--- config.mk ---
export PLATFORM = ihp-sg13g2
export DESIGN_NAME = pool_engine_v2
export DESIGN_NICKNAME = d
export VERILOG_FILES = /design/src/rtl/pool_engine_v2.sv
export SDC_FILE = /design/constraint.sdc
export NUM_CORES = 1
export LEC_CHECK = 0
export BUFFER_PORTS_ARGS = -buffer_cell sg13g2_buf_4
export CAP_MARGIN = 40
export CORE_UTILIZATION = 59
export CTS_CLUSTER_SIZE = 4
export DETAILED_ROUTE_END_ITERATION = 16
export PLACE_DENSITY = 0.8
export SYNTH_ARGS = -nofsm -noshare
export SYNTH_HDL_FRONTEND = slang
export SYNTH_SLANG_ARGS = --single-unit
--- constraint.sdc ---
create_clock -name clk -period 3.15 [get_ports clk]
set_clock_uncertainty 0.2 [all_clocks]
set_input_delay 0.4725 -clock clk [delete_from_list [all_inputs] [get_ports clk]]
set_output_delay 0.4725 -clock clk [all_outputs]
set_load 0.01 [all_outputs]
--- src/rtl/pool_engine_v2.sv ---
// Streaming non-overlapping PxP max/average pooling over an MxM row-major
// feature map; C independent lane datapaths share one window controller.
module pool_engine_v2 #(
   parameter int             M         = 12,
   parameter int             P         = 3,
   parameter int             N         = 16,
   parameter int             Q         = 12,
   parameter int             C         = 1,
   parameter logic [N-1:0]   P_SQR_INV = 16'h01C7
) (
   input  logic             clk,
   input  logic             master_rst,
   input  logic             ce,
   input  logic             flush,
   input  logic             mode,
   input  logic [C*N-1:0]   data_in,
   output logic [C*N-1:0]   data_out,
   output logic             valid_op,
   output logic             end_op,
   output logic             busy
);
   localparam int NW  = M / P;
   localparam int WW  = (NW > 1) ? $clog2(NW) : 1;
   localparam int CXW = $clog2(P);
   localparam int AW  = N + $clog2(P * P);
   localparam int PW  = AW + N + 1;
   localparam logic signed [PW-1:0] HALF    = PW'(64'd1 << (Q - 1));
   localparam logic signed [PW-1:0] SAT_MAX = {{(PW-N+1){1'b0}}, {(N-1){1'b1}}};
   localparam logic signed [PW-1:0] SAT_MIN = {{(PW-N+1){1'b1}}, {(N-1){1'b0}}};

   // Scale the window sum by 1/(P*P), round half up, clamp to N-bit signed.
   function automatic logic [N-1:0] avg_sat(input logic signed [AW-1:0] sum);
      logic signed [PW-1:0] w_prod;
      logic signed [PW-1:0] w_shr;
      logic [N-1:0]         w_res;
      w_prod = PW'(sum) * $signed({{(PW-N){1'b0}}, P_SQR_INV});
      w_shr  = (w_prod + HALF) >>> Q;
      if (w_shr > SAT_MAX)
         w_res = SAT_MAX[N-1:0];
      else if (w_shr < SAT_MIN)
         w_res = SAT_MIN[N-1:0];
      else
         w_res = w_shr[N-1:0];
      return w_res;
   endfunction

   logic [CXW-1:0] r_cx, r_ry;
   logic [WW-1:0]  r_w, r_wr;
   logic           r_mode, r_busy;
   logic           r_fin_vld, r_fin_end, r_fin_mode;
   logic           r_valid, r_end;
   logic           w_acc, w_first, w_last_col, w_row_end, w_final, w_frame_end, w_mode;

   assign w_acc       = ce && !flush;
   assign w_first     = (r_cx == '0) && (r_w == '0) && (r_ry == '0) && (r_wr == '0);
   assign w_last_col  = (r_cx == CXW'(P - 1));
   assign w_row_end   = w_last_col && (r_w == WW'(NW - 1));
   assign w_final     = w_last_col && (r_ry == CXW'(P - 1));
   assign w_frame_end = w_final && (r_w == WW'(NW - 1)) && (r_wr == WW'(NW - 1));
   // The frame's first element already obeys the mode sampled with it.
   assign w_mode      = w_first ? mode : r_mode;

   always_ff @(posedge clk or negedge master_rst) begin
      if (!master_rst) begin
         r_cx   <= '0;
         r_w    <= '0;
         r_ry   <= '0;
         r_wr   <= '0;
         r_mode <= 1'b1;
      end else if (flush) begin
         r_cx <= '0;
         r_w  <= '0;
         r_ry <= '0;
         r_wr <= '0;
      end else if (ce) begin
         if (w_first)
            r_mode <= mode;
         r_cx <= w_last_col ? '0 : r_cx + 1'b1;
         if (w_row_end) begin
            r_w <= '0;
            if (r_ry == CXW'(P - 1)) begin
               r_ry <= '0;
               r_wr <= (r_wr == WW'(NW - 1)) ? '0 : r_wr + 1'b1;
            end else begin
               r_ry <= r_ry + 1'b1;
            end
         end else if (w_last_col) begin
            r_w <= r_w + 1'b1;
         end
      end
   end

   // Stage p0 -> p1: a finished window issues one cycle later regardless of
   // ce or flush, so a result already computed is never lost.
   always_ff @(posedge clk or negedge master_rst) begin
      if (!master_rst) begin
         r_fin_vld  <= 1'b0;
         r_fin_end  <= 1'b0;
         r_fin_mode <= 1'b1;
         r_valid    <= 1'b0;
         r_end      <= 1'b0;
         r_busy     <= 1'b0;
      end else begin
         r_fin_vld <= w_acc && w_final;
         r_fin_end <= w_acc && w_frame_end;
         if (w_acc && w_final)
            r_fin_mode <= w_mode;
         r_valid <= r_fin_vld;
         r_end   <= r_fin_vld && r_fin_end;
         if (flush)
            r_busy <= 1'b0;
         else if (w_acc && w_first)
            r_busy <= 1'b1;
         else if (r_fin_vld && r_fin_end)
            r_busy <= 1'b0;
      end
   end

   for (genvar k = 0; k < C; k++) begin : g_lane
      logic signed [N-1:0]  w_d;
      logic signed [AW-1:0] w_dx, w_opnd, w_f;
      logic signed [AW-1:0] r_acc, r_fin;
      logic signed [AW-1:0] r_lbuf [NW];
      logic [N-1:0]         r_out;

      assign w_d    = data_in[k*N +: N];
      assign w_dx   = AW'(w_d);
      // First column of a window row continues from the partial result
      // parked in the line buffer by the rows above.
      assign w_opnd = (r_cx == '0) ? r_lbuf[r_w] : r_acc;

      always_comb begin
         w_f = w_dx;
         if (!((r_cx == '0) && (r_ry == '0))) begin
            if (w_mode)
               w_f = (w_dx > w_opnd) ? w_dx : w_opnd;
            else
               w_f = w_dx + w_opnd;
         end
      end

      always_ff @(posedge clk) begin
         if (w_acc) begin
            r_acc <= w_f;
            if (w_last_col && (r_ry != CXW'(P - 1)))
               r_lbuf[r_w] <= w_f;
            if (w_final)
               r_fin <= w_f;
         end
      end

      always_ff @(posedge clk or negedge master_rst) begin
         if (!master_rst)
            r_out <= '0;
         else if (r_fin_vld)
            r_out <= r_fin_mode ? r_fin[N-1:0] : avg_sat(r_fin);
      end

      assign data_out[k*N +: N] = r_out;
   end

   assign valid_op = r_valid;
   assign end_op   = r_end;
   assign busy     = r_busy;

endmodule

--- ihp-sg13g2_excerpts/config.mk ---
# From ihp-sg13g2/config.mk (excerpt)
# A value set with ?= is a default, which the design's own settings replace.
export DONT_USE_CELLS += \
sg13g2_lgcp_1 \
sg13g2_sighold \
sg13g2_slgcp_1 \
sg13g2_dfrbp_2
export MIN_ROUTING_LAYER    ?= Metal2
export MAX_ROUTING_LAYER    ?= Metal5
--- ihp-sg13g2_excerpts/tech.lef ---
# From ihp-sg13g2/lef/sg13g2_tech.lef (excerpt)
LAYER Metal2
  TYPE ROUTING ;
  DIRECTION VERTICAL ;
  PITCH 0.48 ;
  WIDTH 0.20 ;
END Metal2
LAYER Metal3
  TYPE ROUTING ;
  DIRECTION HORIZONTAL ;
  PITCH 0.42 ;
  WIDTH 0.20 ;
END Metal3
LAYER Metal4
  TYPE ROUTING ;
  DIRECTION VERTICAL ;
  PITCH 0.48 ;
  WIDTH 0.20 ;
END Metal4
LAYER Metal5
  TYPE ROUTING ;
  DIRECTION HORIZONTAL ;
  PITCH 0.42 ;
  WIDTH 0.20 ;
END Metal5
# From ihp-sg13g2/lef/sg13g2_stdcell.lef (excerpt)
SITE CoreSite
  CLASS CORE ;
  SIZE 0.48 BY 3.78 ;
END CoreSite
--- ihp-sg13g2_excerpts/setRC.tcl ---
# From ihp-sg13g2/setRC.tcl (excerpt)
# Resistance in kohm and capacitance in pF, per um of wire. Final timing uses extracted values instead.
set_layer_rc -layer Metal2 -resistance 2.53519E-03 -capacitance 1.69121E-04
set_layer_rc -layer Metal3 -resistance 1.54329E-03 -capacitance 1.82832E-04
set_layer_rc -layer Metal4 -resistance 6.31424E-04 -capacitance 1.66454E-04
set_layer_rc -layer Metal5 -resistance 6.84051E-04 -capacitance 8.57431E-05
set_wire_rc -signal -resistance 2.07259E-03 -capacitance 1.73072E-04
set_wire_rc -clock -resistance 2.48603E-03 -capacitance 1.44812E-04
--- ihp-sg13g2_excerpts/cells.lib ---
/* Excerpt of the cell library that the flow read, with its values unchanged. It holds, for a
   selection of cell families, the type with the most total area after synthesis of run 1. Some
   cells of the worst setup path after synthesis of run 1 are included. Delay tables are given for
   some arcs of that path. Where several tables fit an arc's edges, the slowest sets its delay;
   tables that set no delay on this path are left out. The other tables are samples, cut to their
   first index points. Other cells, attributes and tables are omitted. */
/* ihp-sg13g2/lib/sg13g2_stdcell_typ_1p20V_25C.lib */
library (sg13g2_stdcell_typ_1p20V_25C) {
  delay_model : table_lookup;
  capacitive_load_unit (1,pf);
  leakage_power_unit : "1pW";
  time_unit : "1ns";
  voltage_unit : "1V";
  nom_temperature : 25;
  nom_voltage : 1.2;
  operating_conditions (sg13g2_stdcell_typ_1p20V_25C) {
    process : 1;
    temperature : 25;
    voltage : 1.2;
  }
  power_lut_template (POWER_7x7ds1) {
    variable_1 : input_transition_time;
    variable_2 : total_output_net_capacitance;
  }
  lu_table_template (TIMING_DELAY_7x7ds1) {
    variable_1 : input_net_transition;
    variable_2 : total_output_net_capacitance;
  }
  power_lut_template (passive_POWER_7x1ds1) {
    variable_1 : input_transition_time;
  }
  cell (sg13g2_a21oi_1) {
    area : 9.072;
    cell_leakage_power : 114.477;
    pin (Y) {
      direction : "output";
      function : "!((A1*A2)+B1)";
      timing () {
        related_pin : "B1";
        timing_sense : negative_unate;
        timing_type : combinational;
        when : "(A1 * !A2)";
        cell_fall (TIMING_DELAY_7x7ds1) {
          index_1 ("0.0186, 0.0966, 0.174, 0.3294, 0.6408, 1.263, 2.5074");
          index_2 ("0.001, 0.0234, 0.039, 0.0648, 0.108, 0.18, 0.3");
          values ( \
            "0.0222611, 0.0743531, 0.10908, 0.166455, 0.262454, 0.422416, 0.68893", \
            "0.0440485, 0.120523, 0.158282, 0.216673, 0.31273, 0.47274, 0.739557", \
            "0.0556424, 0.155019, 0.199287, 0.263072, 0.361697, 0.521813, 0.78804", \
            "0.0705636, 0.206756, 0.263456, 0.340963, 0.451861, 0.618426, 0.885465", \
            "0.0902977, 0.282609, 0.35997, 0.462048, 0.600134, 0.793414, 1.07854", \
            "0.11463, 0.387467, 0.498386, 0.638619, 0.826027, 1.07259, 1.41312", \
            "0.142128, 0.521548, 0.682962, 0.887897, 1.14802, 1.48885, 1.93339" \
          );
        }
      }
    }
    pin (A1) {
      direction : "input";
      capacitance : 0.00301392;
      rise_capacitance : 0.00298592;
      fall_capacitance : 0.00304192;
    }
    pin (A2) {
      direction : "input";
      capacitance : 0.00304949;
      rise_capacitance : 0.00309582;
      fall_capacitance : 0.00300316;
    }
    pin (B1) {
      direction : "input";
      capacitance : 0.00287829;
      rise_capacitance : 0.0029488;
      fall_capacitance : 0.00280779;
    }
  }
  cell (sg13g2_dfrbpq_1) {
    area : 48.9888;
    cell_leakage_power : 510.516;
    pin (Q) {
      direction : "output";
      function : "IQ";
    }
    pin (CLK) {
      direction : "input";
      capacitance : 0.00276968;
      rise_capacitance : 0.00296935;
      fall_capacitance : 0.00253673;
      internal_power () {
        rise_power (passive_POWER_7x1ds1) {
          index_1 ("0.0186, 0.0966, 0.174");
          values ( \
            "0.0110468, 0.0106605, 0.0106869" \
          );
        }
      }
    }
    pin (D) {
      direction : "input";
      capacitance : 0.00141962;
      rise_capacitance : 0.00140953;
      fall_capacitance : 0.00142972;
    }
    pin (RESET_B) {
      direction : "input";
      capacitance : 0.00508666;
      rise_capacitance : 0.00509659;
      fall_capacitance : 0.00507838;
    }
    ff (IQ,IQN) {
      clear : "RESET_B'";
      clocked_on : "CLK";
      next_state : "D";
    }
  }
  cell (sg13g2_nand2_1) {
    area : 7.2576;
    cell_leakage_power : 81.2456;
    pin (Y) {
      direction : "output";
      function : "!(A*B)";
    }
    pin (A) {
      direction : "input";
      capacitance : 0.00288593;
      rise_capacitance : 0.00292764;
      fall_capacitance : 0.00284422;
    }
    pin (B) {
      direction : "input";
      capacitance : 0.00297812;
      rise_capacitance : 0.00309603;
      fall_capacitance : 0.0028602;
    }
  }
  cell (sg13g2_o21ai_1) {
    area : 9.072;
    cell_leakage_power : 126.64;
    pin (Y) {
      direction : "output";
      function : "!((A1+A2)*B1)";
      internal_power () {
        related_pin : "B1";
        rise_power (POWER_7x7ds1) {
          index_1 ("0.0186, 0.0966");
          index_2 ("0.001, 0.0234");
          values ( \
            "0.00172614, 0.00224959", \
            "0.00156982, 0.00200902" \
          );
        }
      }
    }
    pin (A1) {
      direction : "input";
      capacitance : 0.00337155;
      rise_capacitance : 0.00346418;
      fall_capacitance : 0.00327892;
    }
    pin (A2) {
      direction : "input";
      capacitance : 0.0033406;
      rise_capacitance : 0.00352754;
      fall_capacitance : 0.00315366;
    }
    pin (B1) {
      direction : "input";
      capacitance : 0.00320963;
      rise_capacitance : 0.00329962;
      fall_capacitance : 0.00311964;
    }
  }
  cell (sg13g2_xnor2_1) {
    area : 14.5152;
    cell_leakage_power : 194.767;
    pin (Y) {
      direction : "output";
      function : "!(A^B)";
      timing () {
        related_pin : "B";
        timing_sense : positive_unate;
        timing_type : combinational;
        when : "A";
        cell_fall (TIMING_DELAY_7x7ds1) {
          index_1 ("0.0186, 0.0966, 0.174, 0.3294, 0.6408, 1.263, 2.5074");
          index_2 ("0.001, 0.0234, 0.039, 0.0648, 0.108, 0.18, 0.3");
          values ( \
            "0.0719399, 0.16319, 0.226812, 0.332832, 0.510714, 0.807499, 1.30246", \
            "0.103958, 0.197621, 0.261463, 0.36738, 0.544958, 0.841922, 1.3369", \
            "0.124748, 0.219568, 0.283388, 0.389361, 0.566959, 0.863857, 1.35867", \
            "0.154555, 0.252014, 0.315671, 0.421833, 0.598694, 0.895938, 1.39053", \
            "0.19492, 0.296388, 0.360298, 0.466335, 0.643191, 0.939194, 1.43381", \
            "0.244924, 0.354675, 0.419307, 0.524735, 0.701758, 0.997893, 1.49123", \
            "0.304219, 0.432399, 0.497355, 0.60497, 0.782212, 1.07803, 1.5721" \
          );
        }
      }
    }
    pin (A) {
      direction : "input";
      capacitance : 0.00562179;
      rise_capacitance : 0.00565498;
      fall_capacitance : 0.0055886;
    }
    pin (B) {
      direction : "input";
      capacitance : 0.00508831;
      rise_capacitance : 0.00510961;
      fall_capacitance : 0.00506701;
    }
  }
}
# == After elaboration in Yosys (flattened, before gate mapping) ==
# Memory sizes are Yosys's and may differ from the RTL's.
# Cells that the tools add are included.
# classes
n_reduce_logical,29
muxes,30
eq_ne,5
bitwise,1
mul,1
order_cmp,3
add_sub_neg,6
# op_table
operator,count
20-bit two-way mux,4
16-bit two-way mux,3
2-bit two-way mux,16
"30-bit by 13-bit adder with 31-bit output, second input constant",1
"20-bit by 10-bit multiplier with 30-bit output, second input constant",1
16-bit by 20-bit adder with 20-bit output,1
16-bit by 20-bit > comparator with 1-bit output,1
"19-bit by 16-bit > comparator with 1-bit output, second input constant",1
"19-bit by 16-bit < comparator with 1-bit output, second input constant",1
1-bit logical AND,14
"2-bit by 1-bit adder with 2-bit output, second input constant",4
"2-bit == test, second input constant",4
2-bit zero test,4
2-bit AND reduction,4
1-bit two-way mux,7
2-bit nonzero test,3
3-bit nonzero test,2
3-bit AND reduction,1
"2-bit != test, second input constant",1
1-bit zero test,1
1-bit inverter,1
# word_totals
out_inout_bits,19
inputBits,21
reg_bits,71
mem_count,1
mem_bits_rw,80
# mem_list
memory,depth,width,read_ports,rd_ports_with_merged_regs,wr,line_no,rtl
g_lane[0].r_lbuf,4,20,1,0,1,123,logic signed [AW-1:0] r_lbuf [NW];

# == Depth between registers and ports, before layout ==
# Gate-level depths: netlist of run 1.
# logic_depth
depth_word,7
ltp_mapped,27

# == Worst setup path before layout of run 1 ==
# No wires, ideal clock.
# synth_timing
path_type,register to register
from,register g_lane[0].r_fin[9]
to,"register g_lane[0].r_out[13], in the netlist data_out[13]"
slack_ps,26
arrival_ps,2807
synth_period_minus_slack_ps,3124
setup_time_ps,117
stages_incl_launch_ff,25
cell_sequence,dfrbpq_1 -> buf_4 -> buf_8 -> inv_1 -> buf_8 -> nor3_1 -> or4_1 -> xnor2_1 -> buf_1 -> and3_1 -> nor4_1 -> xnor2_1 -> a21oi_1 -> o21ai_1 -> a221oi_1 -> or3_1 -> o21ai_1 -> a21oi_2 -> a21o_2 -> mux2_2 -> o21ai_1 -> buf_4 -> inv_8 -> a221oi_1 -> a21o_1
# synth_via
elab_chain_len,6
# synth_rtl
element,line_no,rtl
from (decl),122,"logic signed [AW-1:0] r_acc, r_fin;"
from (signal assigned),148,r_fin <= w_f;
20-bit by 10-bit multiplier with 30-bit output *,36,"w_prod = PW'(sum) * $signed({{(PW-N){1'b0}}, P_SQR_INV});"
30-bit by 13-bit adder with 31-bit output *,37,w_shr = (w_prod + HALF) >>> Q;
19-bit by 16-bit < comparator with 1-bit output,40,else if (w_shr < SAT_MIN)
16-bit two-way mux,40,
16-bit two-way mux *,38,if (w_shr > SAT_MAX)
16-bit two-way mux *,156,r_out <= r_fin_mode ? r_fin[N-1:0] : avg_sat(r_fin);
to (signal assigned),156,
to (decl),124,logic [N-1:0] r_out;
# Every way passes the cells marked *; elsewhere a longest branch is shown, timed or not.
# A chain may end at the register's enable or synchronous reset.

# == Worst setup path in the final report of run 1 ==
# layout_timing
from,register g_lane[0].r_fin[12]
to,"register g_lane[0].r_out[4], in the netlist data_out[4]"
# Same word-level chain as after synthesis.

# == Cells and area after synthesis of run 1, for the excerpt's cell types ==
# synth_cells_by_type
cell,count,area_um2
dfrbpq_1,151,7397.3
o21ai_1,245,2222.6
xnor2_1,131,1901.5
nand2_1,233,1691.0
a21oi_1,154,1397.1
types not in the excerpt (36),1163,12450.0
all cells,2077,27059.5

# == Worst setup path after synthesis of run 1, arc by arc ==
# No wires, ideal clock.
# synth_launch
path_type,register to register
launch_clock_arrival_ns,0.0000
# synth_arcs
cell,arc,edge_in_out,input_transition_ns,fanout,load_cap_pF,cell_delay_ns,out_arrival_ns
dfrbpq_1,CLK -> Q,rise -> fall,0.0000,1,0.0036,0.1515,0.1515
buf_4,A -> X,fall -> fall,0.0218,4,0.0195,0.0768,0.2283
buf_8,A -> X,fall -> fall,0.0299,10,0.0305,0.0789,0.3072
inv_1,A -> Y,fall -> rise,0.0273,2,0.0144,0.0626,0.3698
buf_8,A -> X,rise -> rise,0.0666,10,0.0335,0.0920,0.4618
nor3_1,B -> Y,rise -> fall,0.0321,1,0.0025,0.0357,0.4975
or4_1,B -> X,fall -> fall,0.0286,1,0.0051,0.2005,0.6980
xnor2_1,B -> Y,fall -> fall,0.0487,1,0.0022,0.0894,0.7874
buf_1,A -> X,fall -> fall,0.0405,8,0.0245,0.1199,0.9073
and3_1,B -> X,fall -> fall,0.0831,1,0.0030,0.1014,1.0086
nor4_1,B -> Y,fall -> rise,0.0234,2,0.0103,0.2237,1.2323
xnor2_1,B -> Y,rise -> rise,0.2346,5,0.0172,0.2266,1.4589
a21oi_1,B1 -> Y,rise -> fall,0.1977,1,0.0032,0.0680,1.5269
o21ai_1,A2 -> Y,fall -> rise,0.0612,1,0.0031,0.0896,1.6165
a221oi_1,B2 -> Y,rise -> fall,0.0733,1,0.0023,0.0768,1.6933
or3_1,C -> X,fall -> fall,0.0728,1,0.0033,0.1402,1.8335
o21ai_1,A1 -> Y,fall -> rise,0.0355,2,0.0095,0.1326,1.9661
a21oi_2,A2 -> Y,rise -> fall,0.1337,1,0.0027,0.0815,2.0476
a21o_2,B1 -> X,fall -> fall,0.0414,2,0.0100,0.1410,2.1887
mux2_2,S -> X,fall -> fall,0.0413,3,0.0118,0.1570,2.3456
o21ai_1,A2 -> Y,fall -> rise,0.0503,1,0.0039,0.0909,2.4366
buf_4,A -> X,rise -> rise,0.0792,8,0.0435,0.1384,2.5750
inv_8,A -> Y,rise -> fall,0.0611,6,0.0176,0.0307,2.6056
a221oi_1,B1 -> Y,fall -> rise,0.0201,1,0.0027,0.1112,2.7168
a21o_1,B1 -> X,rise -> rise,0.1045,1,0.0014,0.0904,2.8072
# synth_path_end
arrival_ns,2.8072
t_required_ns,2.8328
slack_ns,0.0256

==> results of run 1 <==
layout make-up:
cell class,count,share of cell area (%)
clock inverters,9,0.1407
repair buffers,829,21.38
flip-flops and latches,151,21.31
clock buffers,49,4.319
multi-input cells,1577,49.02
tie cells,120,2.501
inverters,80,1.329
path summary, 6_finish.rpt:
kind                                          from                 endpoint  slack, ns  cells after the start
max                            g_lane[0].r_fin[12]              data_out[4]      -0.62                     34
min                                          flush                     busy       0.05                      2
max reg2reg                    g_lane[0].r_fin[12]              data_out[4]      -0.62                     34
min reg2reg                g_lane[0].r_lbuf[1][15]  g_lane[0].r_lbuf[1][15]       0.08                      2
max in group asynchronous               master_rst              data_out[1]       2.07                      3
min in group asynchronous               master_rst             data_out[15]       0.12                      1
cell families after synthesis:
kind of cell / count (synthesis)
other: 1
AO/OA/AOI/OAI: 558
buffers and inverters: 348
flip-flops: 151
multiplexers: 98
AND/OR/NAND/NOR: 760
XOR/XNOR: 161
timing repair:
action,CTS,global route
gates resized for setup,64,103
pin swaps,79,123
endpoints found under the setup margin,72,136
setup buffers,83,54
flip-flops by register name, indices dropped and copies added (netlist names), 2 cells and up:
register	count
data_out	16
g_lane.r_acc	20
r_cx	2
g_lane.r_fin	20
g_lane.r_lbuf	80
r_ry	2
r_wr	2
r_w	2
metrics by stage:
step | util (%) | power, W | setup WS [ns] | hold slack (ns)
after floorplan | - | 0.003561 | 0.02558 | -0.008934
final | 77.02 | 0.006336 | -0.6229 | 0.05483
after detailed placement | 69.48 | 0.003915 | -0.3727 | 0.07554
after CTS | 74.88 | 0.006136 | -0.1967 | 0.02307
after global routing | 77.02 | 0.006535 | -0.8105 | 0.02010
after global placement | 69.48 | 0.003868 | -0.2371 | 0.07060
worst max-delay path, delay by kind of cell (launching register included):
kind	cells	cell delay, ns
multiplexers	1	0.11
AO/OA/AOI/OAI	4	0.56
flip-flops	1	0.21
AND/OR/NAND/NOR	4	0.48
buffers and inverters	22	1.73
XOR/XNOR	3	0.38
power groups by stage:
stage	Clock (W)	Sequential [W]	Combinational, W
6_report	0.00222	0.00282	0.00129
5_1_grt	0.00232	0.00283	0.00139
4_1_cts	0.00221	0.00282	0.00111
3_5_place_dp	0	0.00284	0.00108
3_3_place_gp	0	0.00283	0.00104
2_1_floorplan	0	0.00281	0.000749
metal layers:
layer   global-route usage (%)  share of wire [%]
Metal3                   20.10                 38
Metal2                   38.98                 47
Metal4                   2.329                 15
Metal5                       0               0.15
placed cells by master (no fill, tap or decap), types with 35 or more instances in the layout:
master,count
a21o_1,42
a21oi_1,131
a221oi_1,52
a22oi_1,59
and2_1,43
buf_1,628
buf_2,95
buf_4,57
buf_8,80
dfrbpq_1,137
inv_1,80
mux2_1,74
nand2_1,225
nand2b_1,40
nand3_1,53
nor2_1,144
nor2b_1,35
nor3_1,47
o21ai_1,245
tiehi,120
xnor2_1,131
==> flow_metrics.py, run 1 <==
metrics = {
    "run_status": {
        "status": "finished, violations left",
        "violations": "max-fanout violations, negative setup slack",
    },
    "worst_setup_path": {
        "path_max_fanout": 5,
        "cpPeakStageDelay_ns": 0.21,
        "arrival_ns": 3.81,
        "crit_required_ns": 3.19,
        "critPathSlowestCell": "dfrbpq_2",
        "crit_top_cell": "buf_1",
        "critPathLaunchType": "register",
        "critical_path_class": "register to register",
        "cp-end-kind": "register",
    },
    "route": {
        "wl_metal3_mm": 28.27,
        "route.metal4.wl_mm": 11.16,
        "final_antenna_net_count": 0,
        "drtIter0Drc": 2060,
        "vias": 18620,
        "drc_errors": 0,
        "wl_per_cell_um": 26.72,
        "drtPass1Iterations": 5,
        "wl_mm": 75.22,
        "wl_metal2_mm": 35.67,
        "viasPerCell": 6.613,
    },
    "power_and_ir_drop": {
        "p_sw_share_pct": 23.13,
        "cellPowerDensity_nw_per_um2": 181.9,
        "ir_drop_mv": 3.666,
        "p_int_w": 0.004870,
        "combPwrFrac_pct": 20.4,
        "power.leakage_nw": 935.0,
        "pwr-share-seq_pct": 44.5,
        "clock_power_share_pct": 35.1,
        "power.switching_w": 0.001466,
    },
    "synthesis": {
        "synth_ff_type": "dfrbpq_1",
        "synth_comb_area_leader": "simple AND/OR/NAND/NOR gates",
        "ys.warnings.count": 1,
        "avgSynthCellArea_sq_um": 13.03,
        "synth-compound-area-share_pct": 20.81,
        "yosysMostFrequentCell": "o21ai_1",
        "synth_commonest_cells": "245 x o21ai_1, 233 x nand2_1, 174 x buf_1, 155 x nor2_1, 154 x a21oi_1",
        "ys_seq_area_share_pct": 27.34,
        "syn_area_sq_um": 27060,
        "synth_xor_area_share_pct": 8.636,
        "yosys.area.top_type": "dfrbpq_1",
        "synth-simple-area-share_pct": 24.19,
        "ys_ff_latch": 151,
        "syn_inst": 2077,
        "synth_cell_types": 41,
        "synth_top_cell_area_share_pct": 27.34,
        "synth_area_leaders": "dfrbpq_1 27%, o21ai_1 8.2%, xnor2_1 7.0%",
        "muxShareOfSynthArea_pct": 8.053,
    },
    "clock_network": {
        "worstSkewPairLatency_ns": 0.38,
        "cts_tree": "done",
        "htree_levels": 5,
        "cts_hold_buf": 0,
        "cts_made_buffers": 49,
        "cts.path.max_buffers": 3,
        "clk_pin_slew_ns": 0.03,
        "clock-sinks": 151,
        "root_buffer": "buf_8",
    },
    "cells_and_area": {
        "fillers": 1841,
        "final_net_count": 2829,
        "multiInputGateArea_sq_um": 17070,
        "fin_area_sq_um": 34830,
        "stdcell_count": 2815,
        "antenna_cells_inserted": 0,
        "seq_area_sq_um": 7423,
        "areaGrowthSynthToFinish_pct": 28.69,
        "drive_above_1_share_pct": 13.07,
    },
    "die": {
        "die-area_sq_um": 62080,
        "start_util_pct": 59.85,
        "die_h_um": 249.2,
        "fp.coreArea_sq_um": 45210,
        "fp-row-count": 56,
        "die_x_um": 249.2,
        "pin_count": 40,
        "taps": 0,
    },
    "sta": {
        "period_share_pct": 119.8,
        "maxSlewViolCount": 0,
        "layout_min_cycle_time_ns": 3.773,
        "finalSetupTns_ns": -8.902,
        "max_slew_margin_pct": 85.71,
        "tightest_slew_ns": 0.3583,
        "drv_fanout": 1,
        "finalSetupViolCount": 39,
        "clock.fmax_mhz": 265.0,
        "rsz0062_at_grt": "true",
        "fin_ws_ns": -0.6229,
        "finalHoldViolations": 0,
    },
    "placement": {
        "placedCellCount": 2625,
        "dp_hpwl_mm": 52.66,
        "io_buffer_count": 39,
        "gp_congestion": 0.5502,
        "place_area_sq_um": 31410,
    },
    "flow_run": {
        "drv_cap": 0,
    },
    "grt": {
        "track_usage_pct": 14.79,
        "grt_overflow": 0,
        "antenna_found_initial": 0,
        "grt_pass1_wl_mm": 109.9,
        "grt_max_degree": 17,
        "grt_pass1_vias": 16680,
    },
    "hold_path": {
        "hp-class": "input port to register",
    },
}
Power figures use the tool's default switching activity.
==> inputs of run 2 (changes only) <==
--- a/config.mk
+++ b/config.mk
@@ -7,6 +7,7 @@
 export LEC_CHECK = 0
 export BUFFER_PORTS_ARGS = -buffer_cell sg13g2_buf_4
 export CAP_MARGIN = 40
+export CORE_MARGIN = 20
 export CORE_UTILIZATION = 59
 export CTS_CLUSTER_SIZE = 4
 export DETAILED_ROUTE_END_ITERATION = 16
==> run 2 against run 1 <==
Net effect: the flow still finishes with violations (max-fanout violations, negative setup slack); cell area fell by 1.4%; fmax rose by 2.3%; sequential power about the same; core utilization increased by 0.28 points; global-route usage shrank 0.54 points; non-clock buffer count shrank 51; via count shrank 0.73%; first-iteration DRC count shrank 8.8%; largest cell class unchanged; largest power group unchanged.
==> flow_metrics.py, run 2 (same netlist as run 1, synthesis figures left out) <==
metrics = {
    "run_status": {
        "status": "finished, violations left",
        "violations": "max-fanout violations, negative setup slack",
    },
    "clock_network": {
        "clk_pin_slew_ns": 0.03,
        "worstSkewPairLatency_ns": 0.38,
        "cts_tree": "done",
        "cts.path.max_buffers": 3,
        "root_buffer": "buf_8",
        "htree_levels": 5,
        "cts_made_buffers": 49,
        "clock-sinks": 151,
    },
    "worst_setup_path": {
        "r2r-start": "g_lane[0].r_fin[12]",
        "rrSetupSlack_ns": -0.54,
        "crit_top_cell": "buf_1",
        "crit_required_ns": 3.20,
        "critPathSlowestCell": "nand4_1",
        "reg2reg_depth": 26,
        "cp_num_buf_inv": 8,
        "cpPeakStageDelay_ns": 0.23,
        "r2r-end": "data_out[12]",
        "critical_path_class": "register to register",
        "critPathTopFamily": "compound AO/OA/AOI/OAI gates",
        "cp-end-kind": "register",
        "arrival_ns": 3.74,
        "critPathLaunchType": "register",
        "path_max_fanout": 6,
    },
    "cells_and_area": {
        "drive_above_1_share_pct": 13.02,
        "largest_reg_flops": 80,
        "largest_register": "g_lane.r_lbuf",
        "mostFrequentLayoutCell": "buf_1",
        "fillers": 1822,
        "antenna_cells_inserted": 0,
        "reg_top3": "g_lane.r_lbuf (80), g_lane.r_acc (20), g_lane.r_fin (20)",
        "fin_area_sq_um": 34330,
        "final_net_count": 2778,
        "most-common-layout-cells": "584 x buf_1, 245 x o21ai_1, 223 x nand2_1",
        "areaGrowthSynthToFinish_pct": 26.86,
    },
    "sta": {
        "max_slew_margin_pct": 83.38,
        "finalHoldViolations": 0,
        "drv_fanout": 1,
        "finalSetupViolCount": 70,
        "fin_ws_ns": -0.5396,
        "clock.fmax_mhz": 271.0,
        "period_share_pct": 117.1,
        "maxSlewViolCount": 0,
        "tightest_slew_ns": 0.4167,
        "rsz0062_at_grt": "true",
        "layout_min_cycle_time_ns": 3.690,
    },
    "placement": {
        "place_area_sq_um": 31050,
        "dp_hpwl_mm": 52.33,
        "place_ws_ns": -0.3265,
        "gp_congestion": 0.5123,
        "io_buffer_count": 39,
    },
    "power_and_ir_drop": {
        "cellPowerDensity_nw_per_um2": 185.7,
        "ir_drop_mv": 4.576,
        "power.leakage_nw": 904.6,
    },
    "hold_path": {
        "hp-start": "flush",
        "min_path_cells": 2,
        "min_to": "busy",
        "hp-class": "input port to register",
    },
    "route": {
        "final_antenna_net_count": 0,
        "drtPass1Iterations": 5,
        "drtIter0Drc": 1879,
        "viasPerCell": 6.686,
        "vias": 18480,
        "wl_mm": 74.36,
        "wl_per_cell_um": 26.90,
        "drc_errors": 0,
    },
    "grt": {
        "grt_pass1_vias": 16860,
        "track_usage_pct": 14.25,
        "grt_max_degree": 17,
        "grt_pass1_wl_mm": 111.2,
        "grt_overflow": 0,
        "antenna_found_initial": 0,
    },
    "die": {
        "taps": 0,
        "die-area_sq_um": 64600,
        "fp.coreArea_sq_um": 44410,
        "start_util_pct": 60.94,
        "fp-row-count": 55,
        "die_h_um": 254.2,
        "pin_count": 40,
        "die_x_um": 254.2,
    },
    "flow_run": {
        "drv_cap": 0,
    },
}
==> run 2: cell count changes in the layout (fill, tap and decap cells not counted), sizes merged <==
cell / delta
buf: -51
==> run 2: timing repair <==
| item | CTS | global route |
|---|---|---|
| endpoints found under the hold margin | 0 | 0 |
| setup endpoints to repair | 135 | 136 |
| resized for setup | 78 | 85 |
| setup buffers | 95 | 49 |
| hold buffers | 0 | 0 |
| pin swaps | 101 | 95 |
==> run 2: through the flow <==
step	util, %	total power [W]	std cells	hold WS [ns]	TNS [ns]
after CTS	75.74	0.006179	2733	0.01822	-5.168
after global routing	77.31	0.006550	2764	0.02349	-34.06
after global placement	69.93	0.003825	2581	0.07113	-6.546
after floorplan	-	0.003561	2196	-0.008934	0
after detailed placement	69.93	0.003874	2581	0.06911	-13.27
final	77.31	0.006374	2764	0.05536	-15.66
==> run 2: routing by layer <==
layer / wire, um / share of wire (%) / global-route usage [%] / up-vias
Metal1: - / - / - / 8491
Metal2: 35780 / 48 / 37.88 / 8365
Metal3: 27060 / 36 / 18.56 / 1592
Metal4: 11330 / 15 / 3.037 / 33
Metal5: 181 / 0.24 / 0 / -
==> run 2: worst max-delay path by stage <==
stage / from / end / slack, ns / cells past startpoint
after CTS: g_lane[0].r_fin[12] / data_out[7] / -0.23 / 23
after global placement: g_lane[0].r_fin[8] / data_out[3] / -0.22 / 22
after floorplan: g_lane[0].r_fin[9] / data_out[13] / 0.03 / 24
after global routing: g_lane[0].r_fin[6] / data_out[5] / -0.77 / 24
after detailed placement: g_lane[0].r_fin[3] / data_out[13] / -0.33 / 21
final: g_lane[0].r_fin[12] / data_out[12] / -0.54 / 26
==> run 2: layout make-up <==
cell class                      count  area [sq um]  area share (%)
Timing Repair Buffer              778          6969           20.30
Clock buffer                       49          1504           4.381
Sequential cell                   151          7417           21.61
Multi-Input combinational cell   1577         17050           49.67
Inverter                           80         468.1           1.364
Tie cell                          120         870.9           2.537
Clock inverter                      9         48.99          0.1427
==> run 2: where the power goes <==
part / internal, W / switching (W)
Sequential: 0.00276 / 0.0000575
Clock: 0.00152 / 0.000738
Combinational: 0.000577 / 0.000721
Total: 0.00486 / 0.00152
==> inputs of run 3 (changes only) <==
--- a/config.mk
+++ b/config.mk
@@ -7,11 +7,9 @@
 export LEC_CHECK = 0
 export BUFFER_PORTS_ARGS = -buffer_cell sg13g2_buf_4
 export CAP_MARGIN = 40
-export CORE_MARGIN = 20
-export CORE_UTILIZATION = 59
+export CORE_UTILIZATION = 44
 export CTS_CLUSTER_SIZE = 4
 export DETAILED_ROUTE_END_ITERATION = 16
-export PLACE_DENSITY = 0.8
 export SYNTH_ARGS = -nofsm -noshare
 export SYNTH_HDL_FRONTEND = slang
 export SYNTH_SLANG_ARGS = --single-unit
==> run 3 against run 2 <==
Net effect: the flow still finishes with violations (max-fanout violations, negative setup slack); core utilization is 21 points lower; flip-flop and latch count stayed put; fmax is 7.0% higher; clock power is 2% lower; wire length is 12% lower; sequential power hardly changed; via count is 9.7% lower; register-to-register slack better by 0.24 ns; power is 4.2% lower; setup slack better by 0.24 ns; critical endpoint is now data_out[10]; highest routed layer unchanged.
==> flow_metrics.py, run 3 (same netlist as run 1, synthesis figures left out) <==
metrics = {
    "sta": {
        "period_share_pct": 109.5,
        "layout_min_cycle_time_ns": 3.448,
        "whs_ns": 0.04690,
        "drv_fanout": 1,
        "finalHoldViolations": 0,
        "finalSetupTns_ns": -3.720,
        "finalSetupViolCount": 15,
        "tightest_slew_ns": 0.3734,
        "rsz0062_at_grt": "true",
        "max_slew_margin_pct": 85.11,
        "maxSlewViolCount": 0,
        "clock.fmax_mhz": 290.0,
        "fin_ws_ns": -0.2979,
    },
    "worst_setup_path": {
        "rrSetupSlack_ns": -0.30,
        "r2r-start": "g_lane[0].r_fin[11]",
        "reg2reg_depth": 24,
        "crit_required_ns": 3.20,
        "arrival_ns": 3.49,
        "critical_path_class": "register to register",
        "path_max_fanout": 7,
        "critPathLaunchType": "register",
        "r2r-end": "data_out[10]",
        "startpoint": "g_lane[0].r_fin[11]",
        "cp-end-kind": "register",
    },
    "clock_network": {
        "clk_pin_slew_ns": 0.03,
        "cts_made_buffers": 49,
        "cts.path.max_buffers": 3,
        "worstSkewPairLatency_ns": 0.38,
        "root_buffer": "buf_8",
        "htree_levels": 5,
        "cts_tree": "done",
        "clock-sinks": 151,
    },
    "power_and_ir_drop": {
        "ir_drop_mv": 8.005,
        "cellPowerDensity_nw_per_um2": 179.8,
        "power.leakage_nw": 1871,
    },
    "route": {
        "final_antenna_net_count": 0,
        "viasPerCell": 6.050,
        "drc_errors": 0,
        "drtIter0Drc": 1159,
        "route.metal4.wl_mm": 4.410,
        "topRoutingLayerUsed": "Metal5",
        "wl_metal2_mm": 33.20,
        "wl_per_cell_um": 23.69,
        "vias": 16680,
        "wl_mm": 65.31,
        "drtPass1Iterations": 5,
        "wl_metal3_mm": 27.63,
    },
    "die": {
        "die_x_um": 283,
        "fp.coreArea_sq_um": 60860,
        "fp-row-count": 65,
        "taps": 0,
        "die-area_sq_um": 80090,
        "pin_count": 40,
        "start_util_pct": 44.47,
        "die_h_um": 283,
    },
    "flow_run": {
        "drv_cap": 0,
    },
    "cells_and_area": {
        "mostFrequentLayoutCell": "buf_1",
        "drive_above_1_share_pct": 12.48,
        "antenna_cells_inserted": 0,
        "largest_reg_flops": 80,
        "largest_register": "g_lane.r_lbuf",
        "reg_top3": "g_lane.r_lbuf (80), g_lane.r_acc (20), g_lane.r_fin (20)",
        "final_net_count": 2771,
        "most-common-layout-cells": "586 x buf_1, 245 x o21ai_1, 226 x nand2_1",
        "areaGrowthSynthToFinish_pct": 25.54,
    },
    "placement": {
        "gp_congestion": 0.4877,
        "dp_hpwl_mm": 51.21,
        "io_buffer_count": 39,
    },
    "hold_path": {
        "hp-start": "flush",
        "min_path_cells": 2,
        "min_to": "r_cx[1]",
        "hp-class": "input port to register",
    },
    "run_status": {
        "status": "finished, violations left",
        "violations": "max-fanout violations, negative setup slack",
    },
    "grt": {
        "grt_overflow": 0,
        "track_usage_pct": 10.42,
        "grt_pass1_vias": 16140,
        "antenna_found_initial": 0,
        "grt_max_degree": 17,
        "grt_pass1_wl_mm": 101.8,
    },
}
==> run 3: changes by cell type in the layout (fill, tap and decap cells not counted), moves of 4 or more <==
cell	previous run	this run
inv_4	0	4
inv_2	11	4
nor3_1	47	53
buf_8	74	56
dfrbpq_1	140	135
dfrbpq_2	11	16
buf_2	84	92
nor3_2	12	6
==> run 3: worst max-delay path by stage <==
| stage | endpoint | slack [ns] | cells after the start |
|---|---|---|---|
| 2_1_floorplan | data_out[13] | 0.03 | 24 |
| 3_3_place_gp | data_out[9] | -0.26 | 22 |
| 3_5_place_dp | data_out[2] | -0.36 | 23 |
| 4_1_cts | data_out[12] | -0.20 | 21 |
| 5_1_grt | data_out[10] | -0.55 | 24 |
| 6_report | data_out[10] | -0.30 | 24 |
==> run 3: final cells by class <==
cell class | instances | area (sq um)
Tie cell | 120 | 870.9
Fill cell | 3503 | 26880
Clock buffer | 49 | 1504
Sequential cell | 151 | 7426
Inverter | 80 | 477.2
Clock inverter | 9 | 48.99
Multi-Input combinational cell | 1577 | 16970
Timing Repair Buffer | 771 | 6677
==> run 3: where the power goes <==
| part | internal (W) | switching [W] |
|---|---|---|
| logic | 0.000474 | 0.000613 |
| clock network | 0.00151 | 0.000688 |
| registers | 0.00277 | 0.0000511 |
| total | 0.00475 | 0.00135 |
==> run 3: timing repair <==
action / CTS / global route
setup buffers: 85 / 51
hold buffers: 0 / 0
endpoints found under the hold margin: 0 / 0
endpoints found under the setup margin: 55 / 119
resized for setup: 47 / 94
pin swaps: 69 / 93
==> run 3: critical path, stage by stage, from the launching register on <==
cell,delay [ns]
dfrbpq_2,0.21
buf_1,0.09
xnor2_1,0.14
buf_1,0.11
xnor2_1,0.08
or3_1,0.17
a22oi_1,0.11
buf_2,0.14
nand3b_1,0.09
nand4_1,0.16
buf_1,0.11
xnor2_1,0.11
a221oi_1,0.22
buf_1,0.13
a221oi_1,0.07
buf_2,0.11
o21ai_1,0.13
a21o_1,0.17
a22oi_1,0.09
o21ai_1,0.11
o21ai_1,0.08
a221oi_1,0.20
xnor2_1,0.13
nand2_1,0.08
a22oi_1,0.07
==> run 3: metal layers <==
layer | global-route usage (%) | up-vias
Metal5 | 0 | -
Metal4 | 0.4556 | 24
Metal3 | 16.23 | 713
Metal2 | 26.03 | 7474
Metal1 | - | 8469
==> run 3: through the flow <==
stage                     worst slack (ns)  area (sq um)  util, %  cells  total power (W)
after floorplan                    0.02558         27930        -   2196         0.003561
after global placement             -0.2551         30860    50.71   2569         0.003790
after global routing               -0.5465         33970    55.83   2757         0.006340
after detailed placement           -0.3611         30860    50.71   2569         0.003824
final                              -0.2979         33970    55.83   2757         0.006108
after CTS                          -0.2042         33240    54.62   2712         0.006040
